--- src/rtl/booth_r4_seq_mult_if.sv ---
// Operand/product handshake bundle for booth_r4_seq_mult.
// master = operand producer and product consumer, slave = the multiplier.
interface booth_r4_seq_mult_if #(
  parameter int unsigned WIDTH = 32
);
  logic               in_valid;
  logic               in_ready;
  logic               in_signed;
  logic [WIDTH-1:0]   in_a;
  logic [WIDTH-1:0]   in_b;
  logic               out_valid;
  logic               out_ready;
  logic [2*WIDTH-1:0] out_p;

  modport master (
    output in_valid, in_signed, in_a, in_b, out_ready,
    input  in_ready, out_valid, out_p
  );

  modport slave (
    input  in_valid, in_signed, in_a, in_b, out_ready,
    output in_ready, out_valid, out_p
  );
endinterface

--- src/rtl/booth_r4_seq_mult.sv ---
// Multi-cycle radix-4 Booth multiplier retiring DIGITS_PER_CYCLE digits per clock,
// with valid/ready on operands and product; the product is held until accepted.
module booth_r4_seq_mult #(
  parameter int unsigned WIDTH            = 32,
  parameter int unsigned DIGITS_PER_CYCLE = 1
) (
  input  logic                 clk,
  input  logic                 rst_n,
  booth_r4_seq_mult_if.slave   bus,
  output logic                 busy
);
  localparam int unsigned N_DIG    = WIDTH / 2 + 1;
  localparam int unsigned NUM_ITER = (N_DIG + DIGITS_PER_CYCLE - 1) / DIGITS_PER_CYCLE;
  localparam int unsigned PW       = 2 * WIDTH;
  localparam int unsigned BW       = 2 * NUM_ITER * DIGITS_PER_CYCLE + 1;
  localparam int unsigned STEP     = 2 * DIGITS_PER_CYCLE;
  localparam int unsigned CW       = (NUM_ITER > 1) ? $clog2(NUM_ITER) : 1;

  typedef enum logic [1:0] {IDLE, BUSY, DONE} state_e;

  state_e          state_q, state_d;
  logic [PW-1:0]   a_q, a_d;
  logic [PW-1:0]   acc_q, acc_d;
  logic [PW-1:0]   p_q, p_d;
  logic [BW-1:0]   b_q, b_d;
  logic [CW-1:0]   cnt_q, cnt_d;
  logic            out_valid_q, out_valid_d;
  logic            busy_q, busy_d;

  logic            in_ready;
  logic            accept;
  logic            last_iter;
  logic [PW-1:0]   pp_sum;
  logic [PW-1:0]   pa;

  assign in_ready  = (state_q == IDLE) || ((state_q == DONE) && bus.out_ready);
  assign accept    = bus.in_valid && in_ready;
  assign last_iter = (cnt_q == CW'(NUM_ITER - 1));

  // The multiplicand and multiplier are shifted each iteration so the current
  // digit group always sits at bit 0; the overlap bit survives the shift.
  always_comb begin
    pp_sum = acc_q;
    pa     = '0;
    for (int unsigned j = 0; j < DIGITS_PER_CYCLE; j++) begin
      pa = a_q << (2 * j);
      case (b_q[2*j +: 3])
        3'b001, 3'b010: pp_sum = pp_sum + pa;
        3'b011:         pp_sum = pp_sum + (pa << 1);
        3'b100:         pp_sum = pp_sum - (pa << 1);
        3'b101, 3'b110: pp_sum = pp_sum - pa;
        default:        pp_sum = pp_sum;
      endcase
    end
  end

  always_comb begin
    state_d     = state_q;
    a_d         = a_q;
    b_d         = b_q;
    acc_d       = acc_q;
    cnt_d       = cnt_q;
    p_d         = p_q;
    out_valid_d = out_valid_q;
    busy_d      = busy_q;

    case (state_q)
      BUSY: begin
        acc_d = pp_sum;
        a_d   = a_q << STEP;
        b_d   = b_q >> STEP;
        cnt_d = cnt_q + CW'(1);
        if (last_iter) begin
          p_d         = pp_sum;
          out_valid_d = 1'b1;
          busy_d      = 1'b0;
          state_d     = DONE;
        end
      end
      DONE: begin
        if (bus.out_ready) begin
          out_valid_d = 1'b0;
          state_d     = IDLE;
        end
      end
      default: ;
    endcase

    // Accept overrides DONE's return to IDLE so a consumed result can be
    // followed by new operands on the same edge.
    if (accept) begin
      a_d         = {{WIDTH{bus.in_signed & bus.in_a[WIDTH-1]}}, bus.in_a};
      b_d         = {{(BW-WIDTH-1){bus.in_signed & bus.in_b[WIDTH-1]}}, bus.in_b, 1'b0};
      acc_d       = '0;
      cnt_d       = '0;
      out_valid_d = 1'b0;
      busy_d      = 1'b1;
      state_d     = BUSY;
    end
  end

  always_ff @(posedge clk or negedge rst_n) begin
    if (!rst_n) begin
      state_q     <= IDLE;
      a_q         <= '0;
      b_q         <= '0;
      acc_q       <= '0;
      cnt_q       <= '0;
      p_q         <= '0;
      out_valid_q <= 1'b0;
      busy_q      <= 1'b0;
    end else begin
      state_q     <= state_d;
      a_q         <= a_d;
      b_q         <= b_d;
      acc_q       <= acc_d;
      cnt_q       <= cnt_d;
      p_q         <= p_d;
      out_valid_q <= out_valid_d;
      busy_q      <= busy_d;
    end
  end

  assign bus.in_ready  = in_ready;
  assign bus.out_valid = out_valid_q;
  assign bus.out_p     = p_q;
  assign busy          = busy_q;
endmodule

--- src/flat_wrapper.sv ---
// flat-port wrapper written by rule: the top's interface ports become plain ports
module booth_r4_seq_mult_flat 
#(
  parameter int unsigned WIDTH            = 32,
  parameter int unsigned DIGITS_PER_CYCLE = 1
)
  (clk, rst_n, busy, bus_in_valid, bus_in_signed, bus_in_a, bus_in_b, bus_out_ready, bus_in_ready, bus_out_valid, bus_out_p);
  booth_r4_seq_mult_if #(.WIDTH(WIDTH)) bus_i ();
  input  logic clk;
  input  logic rst_n;
  output logic busy;
  input wire logic [$bits(bus_i.in_valid)-1:0] bus_in_valid;
  input wire logic [$bits(bus_i.in_signed)-1:0] bus_in_signed;
  input wire logic [$bits(bus_i.in_a)-1:0] bus_in_a;
  input wire logic [$bits(bus_i.in_b)-1:0] bus_in_b;
  input wire logic [$bits(bus_i.out_ready)-1:0] bus_out_ready;
  output wire logic [$bits(bus_i.in_ready)-1:0] bus_in_ready;
  output wire logic [$bits(bus_i.out_valid)-1:0] bus_out_valid;
  output wire logic [$bits(bus_i.out_p)-1:0] bus_out_p;
  assign bus_i.in_valid = bus_in_valid;
  assign bus_i.in_signed = bus_in_signed;
  assign bus_i.in_a = bus_in_a;
  assign bus_i.in_b = bus_in_b;
  assign bus_i.out_ready = bus_out_ready;
  assign bus_in_ready = bus_i.in_ready;
  assign bus_out_valid = bus_i.out_valid;
  assign bus_out_p = bus_i.out_p;
  booth_r4_seq_mult #(.WIDTH(WIDTH), .DIGITS_PER_CYCLE(DIGITS_PER_CYCLE)) u_core (.clk(clk), .rst_n(rst_n), .bus(bus_i), .busy(busy));
endmodule
--- config.mk ---
export PLATFORM = asap7
export DESIGN_NAME = booth_r4_seq_mult_flat
export DESIGN_NICKNAME = d
export VERILOG_FILES = /design/src/rtl/booth_r4_seq_mult_if.sv /design/src/rtl/booth_r4_seq_mult.sv /design/src/flat_wrapper.sv
export SDC_FILE = /design/constraint.sdc
export NUM_CORES = 1
export LEC_CHECK = 0
export BUFFER_PORTS_ARGS = -buffer_cell BUFx4_ASAP7_75t_R
export CAP_MARGIN = 5
export CORE_UTILIZATION = 58
export CORNER = TC
export DETAILED_ROUTE_END_ITERATION = 8
export PLACE_DENSITY = 0.81
export SETUP_SLACK_MARGIN = 10.0
export SLEW_MARGIN = 20
export SYNTH_ARGS = -nofsm -noshare
export SYNTH_HDL_FRONTEND = slang
export SYNTH_SLANG_ARGS = --single-unit
--- constraint.sdc ---
# times in ps, capacitances in fF
create_clock -name clk -period 670 [get_ports clk]
set_input_delay 33.5 -clock clk [delete_from_list [all_inputs] [get_ports clk]]
set_output_delay 33.5 -clock clk [all_outputs]
set_load 10 [all_outputs]
== After elaboration in Yosys (flattened, before gate mapping) ==
Index checks and enable logic that the tools add are counted.
Storage, ports and cells
  input port bits: 69
  output and inout port bits: 67
  logic and storage cells: 58
  flip-flop bits (word level): 236
Operators by class
  add/subtract/negate cells: 5
  reduce and logical (&&, ||, !) cells: 12
  muxes and demuxes: 20
  equal/unequal tests: 11
  bitwise operators: 2
Operators with widths (count)
  64-bit 2-to-1 mux: 4
  64-bit one-hot mux with 4 select lines: 1
  64-bit adder: 2
  64-bit subtractor: 2
  35-bit 2-to-1 mux: 2
  5-bit 2-to-1 mux: 2
  3-bit == test, second input constant: 3
  3-bit by 2-bit == test with 1-bit output, second input constant: 2
  1-bit 2-to-1 mux: 6
  2-bit 2-to-1 mux: 3
  5-bit by 1-bit adder with 5-bit output, second input constant: 1
  5-bit == test, second input constant: 1
  2-bit one-hot mux with 2 select lines: 1
  2-bit AND reduction: 2
  2-bit nonzero test: 2
  2-bit OR reduction: 2
  3-bit by 1-bit == test with 1-bit output, second input constant: 1
  3-bit by 1-bit inequality test with 1-bit output, second input constant: 1
  3-bit by 2-bit inequality test with 1-bit output, second input constant: 1
  3-bit AND reduction: 1
  3-bit nonzero test: 1
  1-bit bitwise AND: 2
  2-bit by 1-bit == test with 1-bit output, second input constant: 1
  2-bit == test, second input constant: 1
  4 further kinds: 5

== Longest topological paths before layout ==
  word-level depth: 6
  gate-level depth with buffers: 22
  gate-level depth less buffers: 17

== Worst setup path before layout ==
No wires, ideal clock.
  path type: reg2reg
  from: reg u_core.b_q[2]
  to: reg u_core.p_q[36] (netlist: u_core.bus.out_p[36])
  slack: -62.5 ps
  period minus slack after synthesis: 732.5 ps
  stages on the path, launching flop included: 23
  buffers on the path: 5
  data arrival time: 708.0 ps
  required time: 645.6 ps
  library setup time: 24.4 ps
  cells stage by stage: DFFASRHQNx1 > BUFx2 > INVx1 > BUFx2 > AND2x2 > BUFx2 > BUFx2 > BUFx2 > OA21x2 > AOI21x1 > FAx1 > OA22x2 > OA33x2 > AOI22x1 > OR5x1 > AO31x2 > AO21x1 > AO21x1 > AO21x1 > OA211x2 > OA31x2 > OA211x2 > AOI21x1
On the way
  cells in the longest elaborated chain, start to end: 3
  elaborated cells on any way between the ends: 9
  those cells by class: eq/ne (6); mux (1); reduce/logical (2)
RTL lines
  start: declaration: line booth_r4_seq_mult.sv:25  | logic [BW-1:0] b_q, b_d;
  start signal: assignment: line booth_r4_seq_mult.sv:106  | b_q <= '0;
  start signal: assignment: line booth_r4_seq_mult.sv:115  | b_q <= b_d;
  3-bit == test (tied with other cells): line booth_r4_seq_mult.sv:47  | case (b_q[2*j +: 3])
  2-bit OR reduction: line booth_r4_seq_mult.sv:47
  64-bit one-hot mux with 4 select lines *: line booth_r4_seq_mult.sv:47
  end signal: assignment: line booth_r4_seq_mult.sv:118  | p_q <= p_d;
  end: declaration: line booth_r4_seq_mult.sv:24  | logic [PW-1:0] p_q, p_d;
Mark *: on every way between the ends. The rest lies on a longest branch, timed or not.
A chain may end at the register's enable or synchronous reset.

== Worst setup path in the final report ==
  from: reg u_core.a_q[2]
  to: reg u_core.acc_q[54]
On the way
  cells in the longest elaborated chain, start to end: 4
  elaborated cells on any way between the ends: 7
  those cells by class: add/sub (4); mux (3)
RTL lines
  start: declaration: line booth_r4_seq_mult.sv:22  | logic [PW-1:0] a_q, a_d;
  start signal: assignment: line booth_r4_seq_mult.sv:105  | a_q <= '0;
  start signal: assignment: line booth_r4_seq_mult.sv:114  | a_q <= a_d;
  64-bit subtractor (tied with other cells): line booth_r4_seq_mult.sv:51  | 3'b101, 3'b110: pp_sum = pp_sum - pa;
  64-bit one-hot mux with 4 select lines *: line booth_r4_seq_mult.sv:47
  64-bit 2-to-1 mux *: line booth_r4_seq_mult.sv:67  | case (state_q)
  64-bit 2-to-1 mux *: line booth_r4_seq_mult.sv:91  | if (accept) begin
  end signal: assignment: line booth_r4_seq_mult.sv:107  | acc_q <= '0;
  end signal: assignment: line booth_r4_seq_mult.sv:116  | acc_q <= acc_d;
  end: declaration: line booth_r4_seq_mult.sv:23  | logic [PW-1:0] acc_q, acc_d;
Mark *: on every way between the ends. The rest lies on a longest branch, timed or not. The select of a mux whose other input is x is not followed.

==> impl_metrics.yaml <==
final_layout:
  syn_to_final_growth_pct: 8.562
  final_area_sq_um: 525.4
  num-fill-cells: 4460
  num_antenna_cells: 0
  multi_input_area_sq_um: 357.5
  post-route-util: 0.6366
  finalNetCount: 4443
  drive_above_1_share: 0.4031
  final-seq-area_sq_um: 88.70
  instances_no_fill: 4647
global_route:
  grt_use_m3: 0.3161
  grt_first_pass_wirelength_um: 21470
  top_usage_layer: "M2"
  grt_overflow: 0
  m4_usage: 0.1104
  grt_max_degree: 111
  gr-usage-m2: 0.4314
  grtUsageTotal: 0.1799
  grt_pass1_vias: 36060
synth:
  yosys.cell_count.top_type: "AO21x1"
  syn-cell-area_sq_um: 484.0
  yosysWarnings: 1
  syn_avg_cell_area_sq_um: 0.1208
  synth_cell_types: 52
  synth_common_cells: "339 x AO21x1, 292 x BUFx2, 284 x INVx1, 273 x OA21x2, 266 x XNOR2x2"
  yosysSeqAreaShare: 0.1833
  synthArstFlopShare: 1.000
  ys_seq_elements: 234
  syn_inst: 4006
  synth_top_cell_by_area: "DFFASRHQNx1"
  yosys-top-cells-area: "DFFASRHQNx1 18%, XNOR2x2 8.8%, AO21x1 6.1%"
  synth-main-ff-cell: "DFFASRHQNx1"
  synth_top_area_frac: 0.1833
worst_setup_path:
  r2r_start: "u_core.a_q[2]"
  rr_endpoint: "u_core.acc_q[54]"
  worstPathRequired_ps: 733
  critPathKind: "reg -> reg"
  worst_ep_arrival_time_ps: 726
  startpoint_type: "flip-flop"
  reg2reg_depth: 15
  cpPeakStageDelay_ps: 68
  critPathCaptureType: "flip-flop"
  cpMostUsedCell: "OA211x2"
  worst-path-buf-inv: 2
  cp_cell_sequence: "AND4x2 -> AND2x4 -> AND4x1 -> BUFx3 -> OA211x2 -> OR5x1 -> AND2x2 -> AND3x1 -> INVx1 -> OR3x1 -> OA211x2 -> OA21x2 -> XOR2x2 -> OA211x2 -> OAI22x1"
  path_max_fanout: 23
  critPathTopFamily: "simple AND/OR/NAND/NOR gates"
  r2r_setup_slack_ps: 7
  slowest_stage: "AND4x2"
sta:
  setup_violations: 0
  fin_crit_sh: 0.9896
  hold_violations: 0
  rsz0062_at_grt: "true"
  worst_slew_pin_slew_ps: 242.6
  slew_viol_final: 0
  fmax_mhz: 1508
  fin_skew_ps: 11.75
  fin_setup_tns_ps: 0
  slew_headroom: 0.2418
  layout_min_cycle_time_ps: 663.0
floorplanning:
  start_util: 0.5864
  rows: 106
  dieArea_sq_um: 953.9
  fp.dieW_um: 30.89
  core_area_sq_um: 825.3
  fp.dieH_um: 30.89
  io_pins: 136
placed_design:
  hpwl_um: 11830
  place_congestion: 0.7345
  placed_area_sq_um: 508.6
  dp.cells: 4494
  port_buffers: 135
clock_tree:
  htreeDepth: 1
  clockBufferDepth: 3
  clk_pin_slew_ps: 20
  cts_buffers: 16
  cts_tree: "built"
  clock-root-buffer: "BUFx8"
  clk_latency_ps: 93
  cts.sinks: 234
status:
  status: "finished, final reports clean"
routing:
  wire_per_inst_um: 3.232
  m3WireLength_um: 6365
  drt-total-wl_um: 15020
  route.m4.wl_um: 3499
  drcViolationCount: 0
  drt_pass1_iterations: 6
  m2_length_um: 4665
  drt_iter0_drc: 1498
  ant_nets: 0
  viasPerCell: 9.419
  via_count: 43770
job:
  maxCapViolations: 0
hold_path:
  min-delay-path-class: "in -> async"
[per-layer routing]
metal  vias to the layer above  share of wire
M4                         414           0.23
M7                           -              0
M1                       15100              -
M5                          46          0.030
M2                       23250           0.31
M6                           0         0.0029
M3                        4960           0.42
[cell families (layout without fill, tap and decap cells)]
kind of cell | Yosys count | after routing | synth area share
fa+ha+maj | 70 | 70 | 0.01928
buf+inv | 618 | 760 | 0.07845
xor+xnor | 337 | 337 | 0.1119
simple gates | 1383 | 1383 | 0.2725
compound gates | 1363 | 1363 | 0.3346
other cells | 1 | 234 | 0.00009038
flops | 234 | 234 | 0.1833
[what timing repair did]
action	in CTS	in global routing
endpoints found under the setup margin	0	26
setup buffers	0	8
gates resized for setup	0	8
hold buffers	116	0
endpoints found under the hold margin	115	0
[cell type report]
cell class,count,share of cell area
inverters,285,0.02384
clock inverters,8,0.002969
tie cells,234,0.01948
flip-flops and latches,234,0.1688
clock buffers,19,0.01021
repair buffers,448,0.07948
well taps,266,0.01476
multi-input cells,3153,0.6804
[metrics by stage]
stage	hold WS (ps)	setup WS [ps]
finish	2.091	6.960
global route	1.346	9.235
CTS	0.1233	11.43
detailed placement	42.76	17.20
global placement	43.89	22.26
floorplan	12.34	12.32
[worst reg2reg max path, delay by kind of cell, from the launching register on]
| family | cells | stage delay (ps) |
|---|---|---|
| flip-flops | 1 | 65 |
| XOR/XNOR | 1 | 26 |
| AND/OR/NAND/NOR | 7 | 340 |
| AO/OA/AOI/OAI | 5 | 153 |
| buffers and inverters | 2 | 51 |
[worst max-delay path by stage]
stage	from	end	slack [ps]	cells after the start
after floorplan	u_core.b_q[0]	u_core.bus.out_p[36]	12	20
after global placement	u_core.b_q[1]	u_core.acc_q[45]	22	17
after detailed placement	u_core.b_q[1]	u_core.acc_q[63]	17	17
after CTS	u_core.b_q[1]	u_core.acc_q[45]	11	17
after global routing	u_core.a_q[16]	u_core.acc_q[45]	9	15
final	u_core.a_q[2]	u_core.acc_q[54]	7	15
[cells in the final DEF (no fill, tap or decap), types with 11 or more instances in the layout]
master       Yosys  final
AO21x1         339    338
INVx1          284    282
OA21x2         273    273
XNOR2x2        266    266
AND2x2         243    241
DFFASRHQNx1    234    234
TIEHIx1          1    234
OR3x1          223    223
NAND2x1        203    202
BUFx3           30    167
AND3x1         137    135
BUFx4            0    134
OR2x2          131    131
AO32x1         125    125
OAI21x1        121    121
BUFx2          292    116
NOR2x1         115    115
OA211x2        112    112
AND4x1         113    111
AOI21x1         93     93
OR4x1           85     85
MAJx2           68     68
AO221x1         67     67
XOR2x2          65     65
NAND3x1         43     43
AOI211x1        42     42
AND5x1          37     37
OA31x2          32     32
OAI22x1         31     31
AO31x2          30     30
AO22x1          26     26
BUFx6f          10     24
NOR3x1          18     18
OR5x1           17     17
OA22x2          17     17
AOI22x1         17     17
BUFx16f          0     14
AO211x2         12     12
AOI221x1        11     11
[sequential cells by signal (all words and copies together), names as in the netlist]
signal            cells
u_core.cnt_q          5
u_core.b_q           34
u_core.bus.out_p     64
u_core.busy           1
u_core.state_q        2
u_core.acc_q         64
u_core.a_q           64
Power is left out: the tool's default activity adds up to more than one toggle a clock period on the data nets, which glitch-free logic cannot reach.
